This run uses the ASAP7 PDK with modified .lib files. The gates' delay, capacitance and power values were changed, so the results differ from those of the original ASAP7. The other PDK files (.lef, .gds, wire RC) are unchanged.

==> src/rtl/l2_refill_unit.sv <==
// L2 miss refill engine: optional dirty-victim writeback, then a single-word read
// from a fixed-latency data memory, returned to the L2 through a valid/ready handshake.
module l2_refill_unit #(
  parameter int MEM_LATENCY = 2,
  parameter int CNT_W       = 16
) (
  input  logic             clk_i,
  input  logic             rst_ni,
  input  logic             req_valid_i,
  output logic             req_ready_o,
  input  logic [31:0]      req_addr_i,
  input  logic             req_wb_i,
  input  logic [31:0]      req_wb_addr_i,
  input  logic [31:0]      req_wb_data_i,
  output logic             resp_valid_o,
  input  logic             resp_ready_i,
  output logic [31:0]      resp_data_o,
  output logic [31:0]      dmem_addr_o,
  output logic             dmem_we_o,
  output logic [31:0]      dmem_wdata_o,
  output logic             dmem_re_o,
  input  logic [31:0]      dmem_rdata_i,
  output logic [CNT_W-1:0] refill_cnt_o,
  output logic [CNT_W-1:0] wb_cnt_o
);

  typedef enum logic [2:0] {
    IDLE,
    WB,
    RD,
    RD_WAIT,
    RESP
  } state_e;

  localparam logic [3:0] LatInit = 4'(MEM_LATENCY);

  state_e           state_q, state_d;
  logic [29:0]      addr_q, addr_d;
  logic [29:0]      wb_addr_q, wb_addr_d;
  logic [31:0]      wb_data_q, wb_data_d;
  logic [31:0]      resp_data_q, resp_data_d;
  logic [3:0]       lat_q, lat_d;
  logic [CNT_W-1:0] refill_cnt_q, refill_cnt_d;
  logic [CNT_W-1:0] wb_cnt_q, wb_cnt_d;

  // Byte offsets are dropped: memory is word-addressed and misalignment is not an error.
  logic unused_byte_offsets;
  assign unused_byte_offsets = ^{req_addr_i[1:0], req_wb_addr_i[1:0]};

  always_ff @(posedge clk_i or negedge rst_ni) begin
    if (!rst_ni) begin
      state_q      <= IDLE;
      addr_q       <= '0;
      wb_addr_q    <= '0;
      wb_data_q    <= '0;
      resp_data_q  <= '0;
      lat_q        <= '0;
      refill_cnt_q <= '0;
      wb_cnt_q     <= '0;
    end else begin
      state_q      <= state_d;
      addr_q       <= addr_d;
      wb_addr_q    <= wb_addr_d;
      wb_data_q    <= wb_data_d;
      resp_data_q  <= resp_data_d;
      lat_q        <= lat_d;
      refill_cnt_q <= refill_cnt_d;
      wb_cnt_q     <= wb_cnt_d;
    end
  end

  // Memory strobes are decoded from state so they drop together with an async reset.
  always_comb begin
    state_d      = state_q;
    addr_d       = addr_q;
    wb_addr_d    = wb_addr_q;
    wb_data_d    = wb_data_q;
    resp_data_d  = resp_data_q;
    lat_d        = lat_q;
    refill_cnt_d = refill_cnt_q;
    wb_cnt_d     = wb_cnt_q;
    req_ready_o  = 1'b0;
    resp_valid_o = 1'b0;
    dmem_we_o    = 1'b0;
    dmem_re_o    = 1'b0;
    dmem_addr_o  = '0;
    dmem_wdata_o = '0;

    case (state_q)
      IDLE: begin
        req_ready_o = 1'b1;
        if (req_valid_i) begin
          addr_d    = req_addr_i[31:2];
          wb_addr_d = req_wb_addr_i[31:2];
          wb_data_d = req_wb_data_i;
          state_d   = req_wb_i ? WB : RD;
        end
      end
      WB: begin
        dmem_we_o    = 1'b1;
        dmem_addr_o  = {wb_addr_q, 2'b00};
        dmem_wdata_o = wb_data_q;
        if (wb_cnt_q != '1) begin
          wb_cnt_d = wb_cnt_q + CNT_W'(1);
        end
        state_d = RD;
      end
      RD: begin
        dmem_re_o   = 1'b1;
        dmem_addr_o = {addr_q, 2'b00};
        lat_d       = LatInit;
        state_d     = RD_WAIT;
      end
      RD_WAIT: begin
        lat_d = lat_q - 4'd1;
        // Read data is on the bus in the last counted cycle, MEM_LATENCY after the strobe.
        if (lat_q == 4'd1) begin
          resp_data_d = dmem_rdata_i;
          state_d     = RESP;
        end
      end
      RESP: begin
        resp_valid_o = 1'b1;
        if (resp_ready_i) begin
          if (refill_cnt_q != '1) begin
            refill_cnt_d = refill_cnt_q + CNT_W'(1);
          end
          state_d = IDLE;
        end
      end
      default: state_d = IDLE;
    endcase
  end

  assign resp_data_o  = resp_data_q;
  assign refill_cnt_o = refill_cnt_q;
  assign wb_cnt_o     = wb_cnt_q;

endmodule
==> config.mk <==
export PLATFORM = asap7
export DESIGN_NAME = l2_refill_unit
export DESIGN_NICKNAME = d
export VERILOG_FILES = /design/src/rtl/l2_refill_unit.sv
export SDC_FILE = /design/constraint.sdc
export NUM_CORES = 1
export LEC_CHECK = 0
export ABC_AREA = 1
export BUFFER_PORTS_ARGS = -buffer_cell BUFx2_ASAP7_75t_R
export CAP_MARGIN = 20
export CORE_ASPECT_RATIO = 1.75
export CORE_MARGIN = 1
export CORE_UTILIZATION = 45
export CORNER = WC
export CTS_CLUSTER_DIAMETER = 40
export DETAILED_ROUTE_END_ITERATION = 8
export PLACE_DENSITY_LB_ADDON = 0.2
export SKIP_CTS_REPAIR_TIMING = 1
export SLEW_MARGIN = 0
export SYNTH_ARGS = -nofsm -noshare
export SYNTH_HDL_FRONTEND = slang
export SYNTH_SLANG_ARGS = --single-unit
export TNS_END_PERCENT = 30
export WC_NLDM_LIB_FILES = /design/modified/asap7sc7p5t_AO_RVT_SS_nldm_211120.lib /design/modified/asap7sc7p5t_INVBUF_RVT_SS_nldm_220122.lib /design/modified/asap7sc7p5t_OA_RVT_SS_nldm_211120.lib /design/modified/asap7sc7p5t_SIMPLE_RVT_SS_nldm_211120.lib /design/modified/asap7sc7p5t_SEQ_RVT_SS_nldm_220123.lib
==> constraint.sdc <==
# times in ps, capacitances in fF
create_clock -name clk_i -period 680 [get_ports clk_i]
set_clock_uncertainty 5 [all_clocks]
set_input_delay 136 -clock clk_i [delete_from_list [all_inputs] [get_ports clk_i]]
set_output_delay 136 -clock clk_i [all_outputs]
set_load 2 [all_outputs]
==> asap7_excerpts/config.mk <==
# Excerpt of asap7/config.mk
# A value set with ?= is a default, which the design's own settings replace.
export DONT_USE_CELLS          = *x1p*_ASAP7* *xp*_ASAP7*
export DONT_USE_CELLS          += SDF* ICG*
export PLACE_DENSITY ?= 0.60
export MIN_ROUTING_LAYER       ?= M2
export MIN_CLK_ROUTING_LAYER   ?= M4
export MAX_ROUTING_LAYER       ?= M7
==> asap7_excerpts/tech.lef <==
# Excerpt of asap7/lef/asap7_tech_1x_201209.lef
LAYER M1
  TYPE ROUTING ;
  DIRECTION VERTICAL ;
  PITCH 0.036 ;
  WIDTH 0.018 ;
END M1
LAYER M2
  TYPE ROUTING ;
  DIRECTION HORIZONTAL ;
  WIDTH 0.018 ;
  PITCH 0.045 0.036 ;
END M2
LAYER M3
  TYPE ROUTING ;
  DIRECTION VERTICAL ;
  PITCH 0.036 ;
  WIDTH 0.018 ;
END M3
LAYER M4
  TYPE ROUTING ;
  DIRECTION HORIZONTAL ;
  PITCH 0.048 ;
  WIDTH 0.024 ;
END M4
LAYER M5
  TYPE ROUTING ;
  DIRECTION VERTICAL ;
  PITCH 0.048 ;
  WIDTH 0.024 ;
END M5
LAYER M6
  TYPE ROUTING ;
  DIRECTION HORIZONTAL ;
  PITCH 0.064 ;
  WIDTH 0.032 ;
END M6
LAYER M7
  TYPE ROUTING ;
  DIRECTION VERTICAL ;
  PITCH 0.064 ;
  WIDTH 0.032 ;
  TYPE ROUTING ;
  DIRECTION VERTICAL ;
END M7
# Excerpt of asap7/lef/asap7sc7p5t_28_R_1x_220121a.lef
SITE asap7sc7p5t
  CLASS CORE ;
  SIZE 0.054 BY 0.270 ;
END asap7sc7p5t
==> asap7_excerpts/setRC.tcl <==
# Excerpt of asap7/setRC.tcl
# kohm/um and fF/um, for estimates until the routed wires are extracted.
set_layer_rc -layer M2 -resistance 4.62311E-02 -capacitance 1.84542E-01
set_layer_rc -layer M3 -resistance 3.63251E-02 -capacitance 1.53955E-01
set_layer_rc -layer M4 -resistance 2.03083E-02 -capacitance 1.89434E-01
set_layer_rc -layer M5 -resistance 1.93005E-02 -capacitance 1.71593E-01
set_layer_rc -layer M6 -resistance 1.18619E-02 -capacitance 1.76146E-01
set_layer_rc -layer M7 -resistance 1.25311E-02 -capacitance 1.47030E-01
set_wire_rc -signal -resistance 3.23151E-02 -capacitance 1.73323E-01
set_wire_rc -clock -resistance 5.13971E-02 -capacitance 1.44549E-01
==> asap7_excerpts/modified/cells.lib <==
/* modified .lib (not the original values) */
/* An excerpt, not the whole library; the values are the modified ones that the flow read. Cells:
   for some kinds of gate, the type with the most total area after synthesis (run 1). It also covers
   part of the worst setup path after layout (run 1). Some of that path's arcs have their delay
   table, with only the index points near the path's slews and loads. Of an arc's conditions, only
   those that set its delay on the path are kept. Further tables are examples, with their first few
   index points only. All files have the units and conditions of the first. Everything else is left
   out. */
/* /design/modified/asap7sc7p5t_AO_RVT_SS_nldm_211120.lib (modified) */
library (asap7sc7p5t_AO_RVT_SS_nldm_211120) {
  delay_model : table_lookup;
  capacitive_load_unit (1,ff);
  leakage_power_unit : "1pW";
  time_unit : "1ps";
  voltage_unit : "1V";
  nom_voltage : 0.63;
  lu_table_template (delay_template_7x7_x1) {
    variable_1 : input_net_transition;
    variable_2 : total_output_net_capacitance;
  }
  cell (AO21x1_ASAP7_75t_R) {
    area : 0.08748;
    leakage_power () {
      value : 2233.8;
    }
    pin (Y) {
      direction : output;
      function : "(A1 * A2) + (B)";
    }
    pin (A1) {
      direction : input;
      capacitance : 0.504216;
      rise_capacitance : 0.504216;
      fall_capacitance : 0.496919;
    }
    pin (A2) {
      direction : input;
      capacitance : 0.517687;
      rise_capacitance : 0.517454;
      fall_capacitance : 0.517687;
    }
    pin (B) {
      direction : input;
      capacitance : 0.518558;
      rise_capacitance : 0.514834;
      fall_capacitance : 0.518558;
    }
  }
  cell (AO32x1_ASAP7_75t_R) {
    area : 0.11664;
    pin (Y) {
      direction : output;
      function : "(A1 * A2 * A3) + (B1 * B2)";
      timing () {
        related_pin : "B2";
        timing_sense : positive_unate;
        timing_type : combinational;
        when : "(A1 * A2 * !A3 * B1)";
        cell_rise (delay_template_7x7_x1) {
          index_1 ("40, 80");
          index_2 ("0.72, 1.44");
          values ( \
            "21.1653, 24.2902", \
            "25.2891, 28.5115" \
          );
        }
      }
    }
    pin (A1) {
      direction : input;
      capacitance : 0.457638;
      rise_capacitance : 0.454824;
      fall_capacitance : 0.457638;
    }
    pin (A2) {
      direction : input;
      capacitance : 0.375197;
      rise_capacitance : 0.375197;
      fall_capacitance : 0.372569;
    }
    pin (A3) {
      direction : input;
      capacitance : 0.422531;
      rise_capacitance : 0.422531;
      fall_capacitance : 0.418787;
    }
    pin (B1) {
      direction : input;
      capacitance : 0.407084;
      rise_capacitance : 0.407084;
      fall_capacitance : 0.406854;
    }
    pin (B2) {
      direction : input;
      capacitance : 0.365632;
      rise_capacitance : 0.365632;
      fall_capacitance : 0.361526;
    }
  }
}
/* /design/modified/asap7sc7p5t_INVBUF_RVT_SS_nldm_220122.lib (modified) */
library (asap7sc7p5t_INVBUF_RVT_SS_nldm_211120) {
  lu_table_template (delay_template_7x7_x1) {
    variable_1 : input_net_transition;
    variable_2 : total_output_net_capacitance;
  }
  cell (BUFx2_ASAP7_75t_R) {
    area : 0.0729;
    leakage_power () {
      value : 2979.72;
    }
    pin (Y) {
      direction : output;
      function : "A";
      timing () {
        related_pin : "A";
        timing_sense : positive_unate;
        timing_type : combinational;
        cell_rise (delay_template_7x7_x1) {
          index_1 ("10, 20, 40, 80, 160, 320");
          index_2 ("1.44, 2.88, 5.76, 11.52");
          values ( \
            "23.4107, 28.1468, 36.6563, 53.3559", \
            "26.6083, 31.3017, 39.9075, 56.5417", \
            "32.6648, 37.3764, 45.9902, 62.5497", \
            "41.7352, 46.5795, 55.3062, 71.9825", \
            "54.2284, 59.3691, 68.1622, 84.9389", \
            "71.0573, 76.8689, 86.1882, 102.743" \
          );
        }
      }
    }
    pin (A) {
      direction : input;
      capacitance : 0.602735;
      rise_capacitance : 0.602735;
      fall_capacitance : 0.602586;
    }
  }
  cell (INVx1_ASAP7_75t_R) {
    area : 0.04374;
    leakage_power () {
      value : 1117.31;
    }
    pin (Y) {
      direction : output;
      function : "!A";
    }
    pin (A) {
      direction : input;
      capacitance : 0.677156;
      rise_capacitance : 0.677156;
      fall_capacitance : 0.676391;
    }
  }
  cell (INVx2_ASAP7_75t_R) {
    area : 0.05832;
    pin (Y) {
      direction : output;
      function : "!A";
      timing () {
        related_pin : "A";
        timing_sense : negative_unate;
        timing_type : combinational;
        cell_rise (delay_template_7x7_x1) {
          index_1 ("20, 40, 80");
          index_2 ("1.44, 2.88, 5.76");
          values ( \
            "10.2453, 13.766, 20.3548", \
            "13.5637, 18.4905, 25.6768", \
            "17.9185, 24.7441, 34.8633" \
          );
        }
      }
    }
    pin (A) {
      direction : input;
      capacitance : 1.29795;
      rise_capacitance : 1.29795;
      fall_capacitance : 1.29595;
    }
  }
}
/* /design/modified/asap7sc7p5t_OA_RVT_SS_nldm_211120.lib (modified) */
library (asap7sc7p5t_OA_RVT_SS_nldm_211120) {
  lu_table_template (delay_template_7x7_x1) {
    variable_1 : input_net_transition;
    variable_2 : total_output_net_capacitance;
  }
  power_lut_template (power_template_7x7_x1) {
    variable_1 : input_transition_time;
    variable_2 : total_output_net_capacitance;
  }
  cell (OA21x2_ASAP7_75t_R) {
    area : 0.10206;
    leakage_power () {
      value : 5141.1;
    }
    pin (Y) {
      direction : output;
      function : "(A1 * B) + (A2 * B)";
      timing () {
        related_pin : "A1";
        timing_sense : positive_unate;
        timing_type : combinational;
        cell_rise (delay_template_7x7_x1) {
          index_1 ("5, 10, 20");
          index_2 ("1.44, 2.88, 5.76");
          values ( \
            "16.9105, 20.1597, 25.8309", \
            "17.7679, 21.0216, 26.6946", \
            "19.7012, 22.9394, 28.6167" \
          );
        }
      }
      internal_power () {
        related_pin : "B";
        when : "(!A1 * A2)";
        rise_power (power_template_7x7_x1) {
          index_1 ("5, 10, 20");
          index_2 ("1.44, 2.88");
          values ( \
            "0.148666, 0.155197", \
            "0.146586, 0.152887", \
            "0.143073, 0.148779" \
          );
        }
      }
    }
    pin (A1) {
      direction : input;
      capacitance : 0.487355;
      rise_capacitance : 0.482914;
      fall_capacitance : 0.487355;
    }
    pin (A2) {
      direction : input;
      capacitance : 0.515778;
      rise_capacitance : 0.515778;
      fall_capacitance : 0.515038;
    }
    pin (B) {
      direction : input;
      capacitance : 0.505028;
      rise_capacitance : 0.505028;
      fall_capacitance : 0.49927;
    }
  }
}
/* /design/modified/asap7sc7p5t_SIMPLE_RVT_SS_nldm_211120.lib (modified) */
library (asap7sc7p5t_SIMPLE_RVT_SS_nldm_211120) {
  lu_table_template (delay_template_7x7_x1) {
    variable_1 : input_net_transition;
    variable_2 : total_output_net_capacitance;
  }
  power_lut_template (power_template_7x7_x1) {
    variable_1 : input_transition_time;
    variable_2 : total_output_net_capacitance;
  }
  cell (AND3x1_ASAP7_75t_R) {
    area : 0.08748;
    leakage_power () {
      value : 3392.55;
    }
    pin (Y) {
      direction : output;
      function : "(A * B * C)";
      timing () {
        related_pin : "A";
        timing_sense : positive_unate;
        timing_type : combinational;
        cell_rise (delay_template_7x7_x1) {
          index_1 ("5, 10");
          index_2 ("0.72, 1.44");
          values ( \
            "27.1849, 32.1303", \
            "28.2111, 33.1272" \
          );
        }
      }
    }
    pin (A) {
      direction : input;
      capacitance : 0.674862;
      rise_capacitance : 0.672867;
      fall_capacitance : 0.674862;
    }
    pin (B) {
      direction : input;
      capacitance : 0.628694;
      rise_capacitance : 0.628694;
      fall_capacitance : 0.61744;
    }
    pin (C) {
      direction : input;
      capacitance : 0.627722;
      rise_capacitance : 0.627722;
      fall_capacitance : 0.614294;
    }
  }
  cell (NAND2x1_ASAP7_75t_R) {
    area : 0.08748;
    leakage_power () {
      value : 1723.63;
    }
    pin (Y) {
      direction : output;
      function : "(!A) + (!B)";
      timing () {
        related_pin : "A";
        timing_sense : negative_unate;
        timing_type : combinational;
        cell_fall (delay_template_7x7_x1) {
          index_1 ("40, 80, 160");
          index_2 ("1.44, 2.88, 5.76");
          values ( \
            "11.439, 15.1517, 21.726", \
            "14.6604, 19.2174, 26.8297", \
            "18.6851, 24.8448, 34.5083" \
          );
        }
      }
      internal_power () {
        related_pin : "B";
        rise_power (power_template_7x7_x1) {
          index_1 ("5, 10, 20");
          index_2 ("0.72, 1.44, 2.88");
          values ( \
            "0.159479, 0.164467, 0.168096", \
            "0.152929, 0.159175, 0.163501", \
            "0.147843, 0.151212, 0.157519" \
          );
        }
      }
    }
    pin (A) {
      direction : input;
      capacitance : 1.06363;
      rise_capacitance : 1.06363;
      fall_capacitance : 1.02628;
    }
    pin (B) {
      direction : input;
      capacitance : 1.06311;
      rise_capacitance : 1.063;
      fall_capacitance : 1.06311;
    }
  }
  cell (NOR2x1_ASAP7_75t_R) {
    area : 0.08748;
    leakage_power () {
      value : 2948.52;
    }
    pin (Y) {
      direction : output;
      function : "(!A * !B)";
      timing () {
        related_pin : "A";
        timing_sense : negative_unate;
        timing_type : combinational;
        cell_rise (delay_template_7x7_x1) {
          index_1 ("5, 10, 20");
          index_2 ("0.72, 1.44, 2.88");
          values ( \
            "11.9924, 15.9915, 23.9024", \
            "13.396, 17.4248, 25.3682", \
            "15.8259, 19.8847, 27.8765" \
          );
        }
      }
    }
    pin (A) {
      direction : input;
      capacitance : 1.03423;
      rise_capacitance : 1.0044;
      fall_capacitance : 1.03423;
    }
    pin (B) {
      direction : input;
      capacitance : 1.05122;
      rise_capacitance : 1.05122;
      fall_capacitance : 1.04932;
    }
  }
  cell (OR3x1_ASAP7_75t_R) {
    area : 0.08748;
    leakage_power () {
      value : 2367.43;
    }
    pin (Y) {
      direction : output;
      function : "(A) + (B) + (C)";
      timing () {
        related_pin : "A";
        timing_sense : positive_unate;
        timing_type : combinational;
        cell_rise (delay_template_7x7_x1) {
          index_1 ("5, 10");
          index_2 ("0.72, 1.44");
          values ( \
            "14.6306, 18.3371", \
            "15.957, 19.6816" \
          );
        }
      }
    }
    pin (A) {
      direction : input;
      capacitance : 0.779834;
      rise_capacitance : 0.779834;
      fall_capacitance : 0.778783;
    }
    pin (B) {
      direction : input;
      capacitance : 0.725482;
      rise_capacitance : 0.716119;
      fall_capacitance : 0.725482;
    }
    pin (C) {
      direction : input;
      capacitance : 0.726222;
      rise_capacitance : 0.713536;
      fall_capacitance : 0.726222;
    }
  }
  cell (TIEHIx1_ASAP7_75t_R) {
    area : 0.04374;
    leakage_power () {
      value : 1.69278;
    }
    pin (H) {
      direction : output;
      function : "1";
    }
  }
  cell (XOR2x2_ASAP7_75t_R) {
    area : 0.16038;
    leakage_power () {
      value : 5661.43;
    }
    pin (Y) {
      direction : output;
      function : "(A * !B) + (!A * B)";
      timing () {
        related_pin : "A";
        timing_sense : positive_unate;
        timing_type : combinational;
        when : "!B";
        cell_rise (delay_template_7x7_x1) {
          index_1 ("5, 10");
          index_2 ("1.44, 2.88");
          values ( \
            "23.3256, 27.6369", \
            "24.3541, 28.6562" \
          );
        }
      }
    }
    pin (A) {
      direction : input;
      capacitance : 0.89809;
      rise_capacitance : 0.830517;
      fall_capacitance : 0.89809;
    }
    pin (B) {
      direction : input;
      capacitance : 0.955225;
      rise_capacitance : 0.955225;
      fall_capacitance : 0.946741;
    }
  }
}
/* /design/modified/asap7sc7p5t_SEQ_RVT_SS_nldm_220123.lib (modified) */
library (asap7sc7p5t_SEQ_RVT_SS_nldm_220123) {
  lu_table_template (delay_template_7x7) {
    variable_1 : input_net_transition;
    variable_2 : total_output_net_capacitance;
  }
  power_lut_template (passive_power_template_7x1) {
    variable_1 : input_transition_time;
  }
  cell (DFFASRHQNx1_ASAP7_75t_R) {
    area : 0.37908;
    leakage_power () {
      value : 7768.52;
    }
    pin (QN) {
      direction : output;
      function : "IQN";
      timing () {
        related_pin : "CLK";
        timing_sense : non_unate;
        timing_type : rising_edge;
        cell_rise (delay_template_7x7) {
          index_1 ("5, 10, 20, 40");
          index_2 ("2.88, 5.76");
          values ( \
            "63.0659, 77.5704", \
            "64.2702, 78.7742", \
            "66.6933, 81.1974", \
            "71.1906, 85.6999" \
          );
        }
      }
    }
    pin (CLK) {
      direction : input;
      capacitance : 0.620594;
      rise_capacitance : 0.620594;
      fall_capacitance : 0.619756;
      internal_power () {
        when : "(!D * !RESETN * !SETN * !QN)";
        rise_power (passive_power_template_7x1) {
          index_1 ("5, 10");
          values ( \
            "0.163446, 0.162236" \
          );
        }
      }
    }
    pin (D) {
      direction : input;
      capacitance : 0.75477;
      rise_capacitance : 0.75477;
      fall_capacitance : 0.746021;
    }
    pin (RESETN) {
      direction : input;
      capacitance : 1.00676;
      rise_capacitance : 1.00676;
      fall_capacitance : 1.00252;
    }
    pin (SETN) {
      direction : input;
      capacitance : 1.46777;
      rise_capacitance : 1.46777;
      fall_capacitance : 1.46704;
    }
    ff (IQN,IQNN) {
      clear : "!SETN";
      clocked_on : "CLK";
      next_state : "!D";
      preset : "!RESETN";
    }
  }
}
(results with the modified .lib)
[Use of the excerpt's cells after synthesis (run 1)]
Instances and area
  DFFASRHQNx1: count 163, area 61.790 um^2
  NAND2x1: count 135, area 11.810 um^2
  OA21x2: count 100, area 10.206 um^2
  INVx1: count 216, area 9.448 um^2
  AO21x1: count 101, area 8.835 um^2
  BUFx2: count 58, area 4.228 um^2
  AO32x1: count 30, area 3.499 um^2
  NOR2x1: count 33, area 2.887 um^2
  XOR2x2: count 10, area 1.604 um^2
  INVx2: count 6, area 0.350 um^2
  AND3x1: count 2, area 0.175 um^2
  OR3x1: count 2, area 0.175 um^2
  TIEHIx1: count 1, area 0.044 um^2
  other types (16): count 125, area 16.344 um^2
  total: count 982, area 131.395 um^2

[Slew, load and delay along the final worst setup path (run 1)]
Loads are pin plus wire capacitance. Wire resistance can move a delay away from a plain table lookup.
Start of the path
  kind: reg2out
  clock arrival at the launching flip-flop: 107.4 ps
Arcs
  DFFASRHQNx1: arc CLK->QN, edge in and out rise->rise, input wire delay 0.0 ps, slew at the input 19.8 ps, fanout 3, load capacitance 5.29 fF, cell delay 78.5 ps
  NAND2x1: arc A->Y, edge in and out rise->fall, input wire delay 0.5 ps, slew at the input 63.5 ps, fanout 3, load capacitance 3.01 fF, cell delay 17.7 ps
  INVx2: arc A->Y, edge in and out fall->rise, input wire delay 0.2 ps, slew at the input 20.3 ps, fanout 3, load capacitance 5.04 fF, cell delay 18.4 ps
  NAND2x2: arc B->Y, edge in and out rise->fall, input wire delay 0.8 ps, slew at the input 29.4 ps, fanout 4, load capacitance 5.54 fF, cell delay 13.3 ps
  INVx3: arc A->Y, edge in and out fall->rise, input wire delay 0.2 ps, slew at the input 17.9 ps, fanout 62, load capacitance 58.49 fF, cell delay 84.8 ps
  BUFx2: arc A->Y, edge in and out rise->rise, input wire delay 4.6 ps, slew at the input 220.6 ps, fanout 7, load capacitance 8.40 fF, cell delay 81.7 ps
  AO32x1: arc B2->Y, edge in and out rise->rise, input wire delay 0.9 ps, slew at the input 64.2 ps, fanout 1, load capacitance 0.69 fF, cell delay 23.5 ps
  BUFx2: arc A->Y, edge in and out rise->rise, input wire delay 0.1 ps, slew at the input 11.9 ps, fanout 1, load capacitance 2.56 fF, cell delay 27.5 ps
End of the path
  data arrival time: 460.7 ps
  required time: 539.0 ps
  slack: 78.3 ps

(results with the modified .lib)
==> out/qor.txt, run 1 <==
Outcome = complete, but fails checks
Failing checks = max-slew violations
CP Capture Type = output port
Hold violation total from the final report = 0
WL/cell = 1.884 um
VDD IR max = 0.003402 V
Adder-Cell Fraction of Synth Area = 0
Max stage delay on crit path = 85 ps
XOR/XNOR share of the synthesized area = 0.01221
Simple-gate portion of the synthesized area = 0.1439
Vias per cell = 6.146
Nets = 1478
Internal power = 668.9 uW
Core Region = 288.0 um2
Commonest non-fill, non-tap cell in the layout = BUFx2
PwrDens = 7144 nW/um2
Crit path cell chain = NAND2x1 > INVx2 > NAND2x2 > INVx3 > BUFx2 > AO32x1 > BUFx2
Post-synthesis compound-gate area fraction = 0.2381
Crit path launch type = register
Synthesized instance count = 982
Residual DRC = 0
Final instance area = 162.3 um2
Routed vias = 9366
Sequential share of power = 0.282
Switching power = 488.0 uW
Largest net degree at the start of global routing = 93
TritonCTS Buffers = 17
Yosys Warn Count = 1
H-tree Lvls = 4
Io pins = 265
Worst-Skew Late Latency = 112 ps
Clock sink count = 163
Sw frac = 0.4209
Total Routing Usage GR = 0.09679
Largest family of logic cells by synthesized area = compound AO/OA/AOI/OAI gates
Worst Slack Setup Final = 78.26 ps
Die Y = 24.61 um
DP Wirelength = 2048 um
Post-DP Area = 155.5 um2
Num rows = 83
CTS tree = built
Input/output buffers = 258
Root Driver = BUFx8
CP Max Fanout = 62
Final worst path period need = 601.7 ps
CP Class = reg -> out
Clock slew seen by the registers of the worst setup and hold paths = 20 ps
Launch point of the worst hold path = dmem_rdata_i[5]
Pre-antenna DRT Iters = 4
RD Place Congestion = 0.5602
Final period utilization = 0.8849
# fillers = 1619
#FFs+latches synth = 163
Mapped cell area = 131.4 um2
Final Setup Violations = 0
Count of buffer and inverter cells on the critical path = 4
Highest-count cells in the layout ignoring fill and taps = 258 x BUFx2, 216 x INVx1, 163 x DFFASRHQNx1, 163 x TIEHIx1, 135 x NAND2x1
Grt total ovfl = 0
Final ANT Viol Nets = 0
Fmax = 1662 MHz
Top delay family on crit path = buffers and inverters
Setup TNS = 0 ps
Die span in x = 14.92 um
Area share of the largest cell type after synthesis = 0.4703
Max Root-Sink Buffers = 2
Global-route wire length before repair = 4573 um
Worst r2r src = state_q[0]
Initial Util = 0.4562
Register area share after synthesis = 0.4703
Synth cell types = 29
Max Cap Viol = 0
WP data arrival = 461 ps
RSZ-0062 raised after global routing = false
CP startpoint = state_q[2]
Die ar. = 367.0 um2
Class of the worst hold path = in -> reg
Most common cell on crit path = BUFx2
Slew headroom = -0.1547
Leakage power = 2681 nW
Pins Over Slew Limit = 40
CP required = 539 ps
Top cells by area, synth = DFFASRHQNx1 47%, NAND2x1 9.0%, OA21x2 7.8%
Ant. Diodes = 0
Number of global-route vias before repair = 8897
Combinational power share = 0.512
Clock power frac = 0.206
Detailed Route Iter0 Violations = 282
Share of layout cells above drive strength 1 = 0.3166
Leading area contributor after synthesis = DFFASRHQNx1
Pre-CTS WS = 184.7 ps
Mean Syn Cell Area = 0.1338 um2
Critical Path Slowest Stage Cell = INVx3
Synth-to-layout area growth = 23.54%
Final wirelength = 2871 um
Tightest Pin Transition = 369.5 ps
## synth_stat cells
master and n:
TIEHIx1 1, NAND2x2 5, BUFx3 13, AO32x1 30, AO31x2 3, OAI21x1 43
TIELOx1 1, NOR2x2 3, NOR2x1 33, AO21x1 101, AND3x1 2, AOI21x1 17
NOR3x2 1, AOI211x1 2, INVx1 216, OA21x2 100, OA211x2 1, AOI22x1 4
BUFx12f 3, BUFx2 58, INVx2 6, NAND2x1 135, OR3x1 2, INVx3 3
BUFx4f 2, BUFx6f 9, XOR2x2 10, NAND3x1 15, DFFASRHQNx1 163
## worst paths after layout
path,to,slack (ps),cells past startpoint
setup / recovery,dmem_addr_o[27],78,7
hold reg to reg,resp_data_o[23],45,1
max in group asynchronous,addr_q[23],390,2
min in group asynchronous,resp_data_o[17],47,1
hold / removal,resp_data_o[5],40,3
setup reg to reg,addr_q[23],223,6
## metrics by stage
stage	utilization	power (mW)	cells	hold slack [ps]
final	0.5636	1.160	1524	40.14
after global routing	0.5636	1.209	1524	33.55
after CTS	0.5636	1.168	1524	38.43
after detailed placement	0.5398	0.9265	1492	45.08
after global placement	0.5398	0.9217	1492	44.69
after floorplan	-	0.8313	1145	42.83
## power groups by stage
stage | combinational (mW) | sequential, mW | clock, mW
floorplan | 0.505 | 0.326 | 0
global placement | 0.592 | 0.329 | 0
CTS | 0.598 | 0.328 | 0.242
detailed placement | 0.596 | 0.331 | 0
global route | 0.625 | 0.333 | 0.251
finish | 0.594 | 0.327 | 0.239
## kinds of logic after synthesis
| logic type | Yosys count |
|---|---|
| buffers and inverters | 310 |
| AOI/OAI and AO/OA | 301 |
| and+or+nand+nor | 196 |
| DFF | 163 |
| xor gates and xnor gates | 10 |
| other | 2 |
## sequential cells by signal, indices dropped and copies added, names as in the netlist
name and count:
resp_data_o 32, wb_data_q 32, addr_q 30, wb_addr_q 30, refill_cnt_o 16, wb_cnt_o 16
lat_q 4, state_q 3
## worst reg2reg max path: stages (launching register included)
cell and delay, ps:
DFFASRHQNx1 65, BUFx2 83, NAND2x1 28, INVx2 52, NAND2x1 27, BUFx5 88, OA21x2 83
## layer usage
layer / up-vias / track usage / routed length (um) / part of all wire
M1: 3596 / - / - / -
M2: 5066 / 0.2134 / 1047 / 0.36
M3: 590 / 0.1871 / 1357 / 0.47
M4: 114 / 0.04118 / 328 / 0.11
M5: 0 / 0.03692 / 137 / 0.048
M6: 0 / 0 / 0 / 0
M7: - / 0 / 0 / 0
## layout make-up
type / count / area (um2) / area share
inverter: 225 / 10.02 / 0.06171
sequential: 163 / 61.79 / 0.3807
clock buffer: 18 / 5.409 / 0.03332
clock inverter: 14 / 1.443 / 0.008892
tie: 165 / 7.217 / 0.04446
tap: 166 / 4.841 / 0.02982
multi-input combinational: 507 / 51.80 / 0.3191
timing repair buffer: 266 / 19.80 / 0.1220
No activity file was read; power rests on OpenSTA's default activity.
==> inputs of run 2 (changes only) <==
--- a/config.mk
+++ b/config.mk
@@ -5,7 +5,6 @@
 export SDC_FILE = /design/constraint.sdc
 export NUM_CORES = 1
 export LEC_CHECK = 0
-export ABC_AREA = 1
 export BUFFER_PORTS_ARGS = -buffer_cell BUFx2_ASAP7_75t_R
 export CAP_MARGIN = 20
 export CORE_ASPECT_RATIO = 1.75
==> constraint.sdc (replaced) <==
# times in ps, capacitances in fF
create_clock -name clk_i -period 630 [get_ports clk_i]
set_clock_uncertainty 5 [all_clocks]
set_input_delay 126 -clock clk_i [delete_from_list [all_inputs] [get_ports clk_i]]
set_output_delay 126 -clock clk_i [all_outputs]
set_load 2 [all_outputs]
(results with the modified .lib)
==> run 2 against run 1 <==
Compared with the run above: the flow now finishes without violations; cell count decreased by 15%; global-route usage decreased by 0.43 points; synthesized area decreased by 16%; first-iteration DRC count decreased by 38%; critical path type unchanged.
==> out/qor.txt, run 2 <==
Routed vias = 8003
CP Class = reg -> out
Final instance area = 143.8 um2
Pre-antenna DRT Iters = 4
Post-DP Area = 139.3 um2
Clock power frac = 0.197
Max Cap Viol = 0
M4 WL = 259 um
Synthesized instance count = 719
Ant. Diodes = 0
Mapped cell area = 110.9 um2
Sequential share of power = 0.394
Input/output buffers = 258
Initial Util = 0.4568
Final Core Density = 0.5927
Root Driver = BUFx4
Die ar. = 315.6 um2
Top cells by area, synth = DFFASRHQNx1 56%, NOR2x1 13%, AO21x1 11%
Share of layout cells above drive strength 1 = 0.2994
Count leader, synth = NOR2x1
Worst Slack Setup Final = 28.92 ps
Io pins = 265
Core Region = 242.7 um2
#FFs+latches synth = 163
Pre-CTS WS = 164.2 ps
WP data arrival = 470 ps
H-tree Lvls = 4
Die span in x = 13.86 um
Worst r2r src = state_q[2]
Critical Path Slowest Stage Cell = DFFASRHQNx1
Combinational power share = 0.408
Hold violation total from the final report = 0
Register area share after synthesis = 0.5574
Clock slew seen by the registers of the worst setup and hold paths = 25 ps
Outcome = completed
R2R cell count = 5
FF/Latch Area = 61.79 um2
Class of the worst hold path = in -> reg
Leakage power = 2456 nW
Largest net degree at the start of global routing = 92
Max Root-Sink Buffers = 2
TritonCTS Buffers = 17
RR Endpoint = addr_q[13]
VDD IR max = 0.002196 V
Yosys Warn Count = 1
Hold Path End = resp_data_o[30]
Max stage delay on crit path = 96 ps
Num rows = 76
Area of the multi-input gates = 42.24 um2
Pins Over Slew Limit = 0
Synth cell count leaders = 164 x NOR2x1, 163 x DFFASRHQNx1, 135 x AO21x1, 78 x INVx1
Detailed Route Iter0 Violations = 174
Clock sink count = 163
Switching power = 409.7 uW
RSZ-0062 raised after global routing = false
Number of global-route vias before repair = 7398
Commonest non-fill, non-tap cell in the layout = BUFx2
Final ANT Viol Nets = 0
Fmax = 1664 MHz
Async SR Flop Fraction = 1.000
Mean Syn Cell Area = 0.1542 um2
Hold Slack = 20.23 ps
Count of buffer and inverter cells on the critical path = 2
R2R Setup Slk = 216 ps
RD Place Congestion = 0.5558
Vias per cell = 6.199
Setup TNS = 0 ps
Grt total ovfl = 0
# fillers = 1287
Highest-count cells in the layout ignoring fill and taps = 259 x BUFx2, 164 x NOR2x1, 163 x DFFASRHQNx1, 163 x TIEHIx1, 135 x AO21x1
Internal power = 573.0 uW
Pwr Total = 985.2 uW
WL/cell = 1.854 um
WL M2 = 827 um
Slew headroom = 0.1440
Final Setup Violations = 0
CTS tree = built
DP Wirelength = 1753 um
Crit path launch type = register
Tightest Pin Transition = 273.9 ps
M3 wire length = 1133 um
PwrDens = 6850 nW/um2
Launch point of the worst hold path = dmem_rdata_i[30]
Most used DFF post-synth = DFFASRHQNx1
Worst-Skew Late Latency = 120 ps
Crit path cell chain = NAND2x1 > OR2x2 > BUFx6f > NOR2x1 > BUFx2
CP Capture Type = output port
Hold depth = 2
Sw frac = 0.4159
Die Y = 22.76 um
Total Routing Usage GR = 0.09251
Global-route wire length before repair = 3710 um
CP required = 499 ps
Final wirelength = 2394 um
Placed cell count = 1259
Area share of the largest cell type after synthesis = 0.5574
Final period utilization = 0.9541
Synth cell types = 27
Final std cells w/o fill = 1291
Leading area contributor after synthesis = DFFASRHQNx1
Final worst path period need = 601.1 ps
Residual DRC = 0
Synth-to-layout area growth = 29.75%
Top delay family on crit path = simple AND/OR/NAND/NOR gates
CP Max Fanout = 31
Nets = 1259
run 2: cell count changes after synthesis, moves of 34 or more:
cell,delta
INVx1,-138
AO21x1,+34
NOR2x1,+131
NAND2x1,-130
OA21x2,-97
OAI21x1,-35
run 2: logic make-up (layout without fill, tap and decap cells):
family	Yosys count	after routing	synth area share
AND/OR/NAND/NOR	228	228	0.1853
XOR/XNOR	19	19	0.02775
buffers and inverters	121	378	0.06077
flip-flops	163	163	0.5574
AO/OA/AOI/OAI	186	186	0.1680
other	2	165	0.0007892
run 2: area by class of cell:
cell class,count,area share
multi-input cells,433,0.2937
repair buffers,268,0.1402
clock buffers,19,0.02484
inverters,78,0.02372
well taps,152,0.03082
tie cells,165,0.05018
clock inverters,13,0.006994
flip-flops and latches,163,0.4296
run 2: worst max path at each step:
stage,startpoint,endpoint,slack [ps],cells past startpoint
6_report,state_q[2],dmem_wdata_o[6],29,5
3_5_place_dp,state_q[2],dmem_wdata_o[6],164,5
5_1_grt,state_q[2],dmem_wdata_o[11],13,5
2_1_floorplan,state_q[1],dmem_wdata_o[10],248,5
3_3_place_gp,state_q[2],dmem_wdata_o[6],165,5
4_1_cts,state_q[2],dmem_wdata_o[6],32,5
run 2: worst register-to-register path, stage by stage (launching register included):
cell and delay [ps]:
DFFASRHQNx1 96, AND3x1 56, AND2x2 58, BUFx6f 78
NOR2x1 90, AO21x1 22
run 2: power groups by stage:
stage / logic (mW) / clock network, mW / registers (mW)
after global routing: 0.423 / 0.206 / 0.396
final: 0.402 / 0.194 / 0.389
after floorplan: 0.319 / 0 / 0.379
after detailed placement: 0.404 / 0 / 0.392
after CTS: 0.405 / 0.198 / 0.389
after global placement: 0.400 / 0 / 0.391
run 2: layer usage:
layer / part of all wire / track usage / up-vias
M7: 0 / 0 / -
M6: 0 / 0 / 0
M5: 0.072 / 0.04847 / 0
M4: 0.11 / 0.04349 / 135
M3: 0.47 / 0.1814 / 517
M2: 0.35 / 0.1860 / 4367
M1: - / - / 2984
==> inputs of run 3 (changes only) <==
--- a/config.mk
+++ b/config.mk
@@ -7,12 +7,13 @@
 export LEC_CHECK = 0
 export BUFFER_PORTS_ARGS = -buffer_cell BUFx2_ASAP7_75t_R
 export CAP_MARGIN = 20
-export CORE_ASPECT_RATIO = 1.75
+export CORE_ASPECT_RATIO = 1.4
 export CORE_MARGIN = 1
-export CORE_UTILIZATION = 45
+export CORE_UTILIZATION = 40
 export CORNER = WC
 export CTS_CLUSTER_DIAMETER = 40
 export DETAILED_ROUTE_END_ITERATION = 8
+export MAX_ROUTING_LAYER = M5
 export PLACE_DENSITY_LB_ADDON = 0.2
 export SKIP_CTS_REPAIR_TIMING = 1
 export SLEW_MARGIN = 0
(results with the modified .lib)
==> run 3 against run 2 <==
Compared with the run above: routed wire length grew 0.58%; clock-buffer cell count down 2; setup slack better by 3.8 ps; largest power group unchanged; die area is 10% higher; first-iteration DRC count up 1.7%; cell count shrank 0.39%; cell area is 0.94% higher; combinational power hardly changed.
==> out/qor.txt, run 3 (synthesis results as in run 2) <==
TritonCTS Buffers = 17
Pre-antenna DRT Iters = 4
M4 WL = 259 um
M3 wire length = 1101 um
Pins Over Slew Limit = 0
Global-route wire length before repair = 3799 um
Initial Util = 0.4061
Final Setup Violations = 0
PwrDens = 6858 nW/um2
RSZ-0062 raised after global routing = false
Final period utilization = 0.9480
Leakage power = 2502 nW
Final ANT Viol Nets = 0
Number of global-route vias before repair = 7433
Root Driver = BUFx4
Detailed Route Iter0 Violations = 177
Die ar. = 348.6 um2
Setup TNS = 0 ps
Highest-count cells in the layout ignoring fill and taps = 261 x BUFx2, 164 x NOR2x1, 163 x DFFASRHQNx1, 163 x TIEHIx1, 135 x AO21x1
Clock sink count = 163
Max Cap Viol = 0
Class of the worst hold path = in -> reg
Clock slew seen by the registers of the worst setup and hold paths = 27 ps
Input/output buffers = 258
Vias per cell = 6.082
RD Place Congestion = 0.5849
Commonest non-fill, non-tap cell in the layout = BUFx2
Crit path launch type = register
Total Routing Usage GR = 0.1100
Worst r2r src = state_q[2]
Max Root-Sink Buffers = 2
Post-DP Area = 139.0 um2
Worst-Skew Late Latency = 121 ps
Slew headroom = 0.05065
CP Class = reg -> out
Core Region = 272.9 um2
Die span in x = 16.07 um
VDD IR max = 0.002042 V
WL M2 = 906 um
CP startpoint = state_q[2]
Io pins = 265
Share of layout cells above drive strength 1 = 0.3012
Die Y = 21.70 um
H-tree Lvls = 4
Tightest Pin Transition = 303.8 ps
Final worst path period need = 597.3 ps
CP required = 499 ps
Residual DRC = 0
WP data arrival = 466 ps
Hold violation total from the final report = 0
CP Max Fanout = 25
Ant. Diodes = 0
Placed cell count = 1253
Synth-to-layout area growth = 30.97%
Nets = 1262
Outcome = completed
Final std cells w/o fill = 1286
Num rows = 72
Final wirelength = 2408 um
Grt total ovfl = 0
CP Capture Type = output port
Largest net degree at the start of global routing = 128
Routed vias = 7821
Fmax = 1674 MHz
CTS tree = built
Final Core Density = 0.5319
WL/cell = 1.872 um
Final instance area = 145.2 um2
Launch point of the worst hold path = dmem_rdata_i[0]
DP Wirelength = 1776 um
==> run 3: cell count changes in the layout (fill, tap and decap cells not counted), moves of 2 or more <==
cell | previous run | this run
BUFx4 | 3 | 1
INVx2 | 3 | 0
CKINVDCx5p33 | 0 | 3
BUFx6f | 5 | 3
INVx5 | 3 | 5
BUFx3 | 2 | 4
BUFx2 | 259 | 261
INVx3 | 6 | 3
==> run 3: critical path, cell delays in order, from the launching register on <==
cell and delay (ps):
DFFASRHQNx1 97, NAND2x1 26, OR2x2 72, BUFx6f 72, NOR2x1 23, BUFx2 32
==> run 3: per-layer routing <==
metal  up-vias  share of wire  GRT usage
M6           0              0          -
M2        4226           0.38     0.1832
M5           0          0.059    0.03901
M4         134           0.11    0.04058
M1        2991              -          -
M7           -              0          -
M3         470           0.46     0.1567
==> run 3: power by group <==
part           internal, mW  switching [mW]  total (mW)
logic                 0.205           0.196       0.403
clock network        0.0783           0.126       0.204
registers             0.290          0.0975       0.388
total                 0.573           0.420       0.996
==> run 3: per-stage QoR <==
step | power [mW] | setup slack [ps] | hold slack (ps)
after CTS | 1.003 | 13.87 | 12.87
after floorplan | 0.6981 | 247.6 | 46.52
after detailed placement | 0.7957 | 146.5 | 50.88
after global placement | 0.7918 | 145.7 | 52.25
final | 0.9957 | 32.74 | 19.19
after global routing | 1.038 | 1.601 | 6.226
==> run 3: cell type report <==
type	instances	area, um2
Multi-Input combinational cell	433	42.24
Clock buffer	17	3.368
Timing Repair Buffer	271	20.63
Sequential cell	163	61.79
Tap cell	144	4.199
Fill cell	1500	127.8
Tie cell	165	7.217
Inverter	78	3.412
Clock inverter	15	2.333
==> run 3: worst paths after layout <==
kind / endpoint / slack [ps] / cells after the start
min in group asynchronous: wb_data_q[30] / 28 / 1
max in group asynchronous: addr_q[27] / 368 / 2
setup reg to reg: wb_addr_q[7] / 187 / 6
setup / recovery: dmem_wdata_o[14] / 33 / 5
hold / removal: resp_data_o[0] / 19 / 2
hold reg to reg: refill_cnt_o[15] / 50 / 1
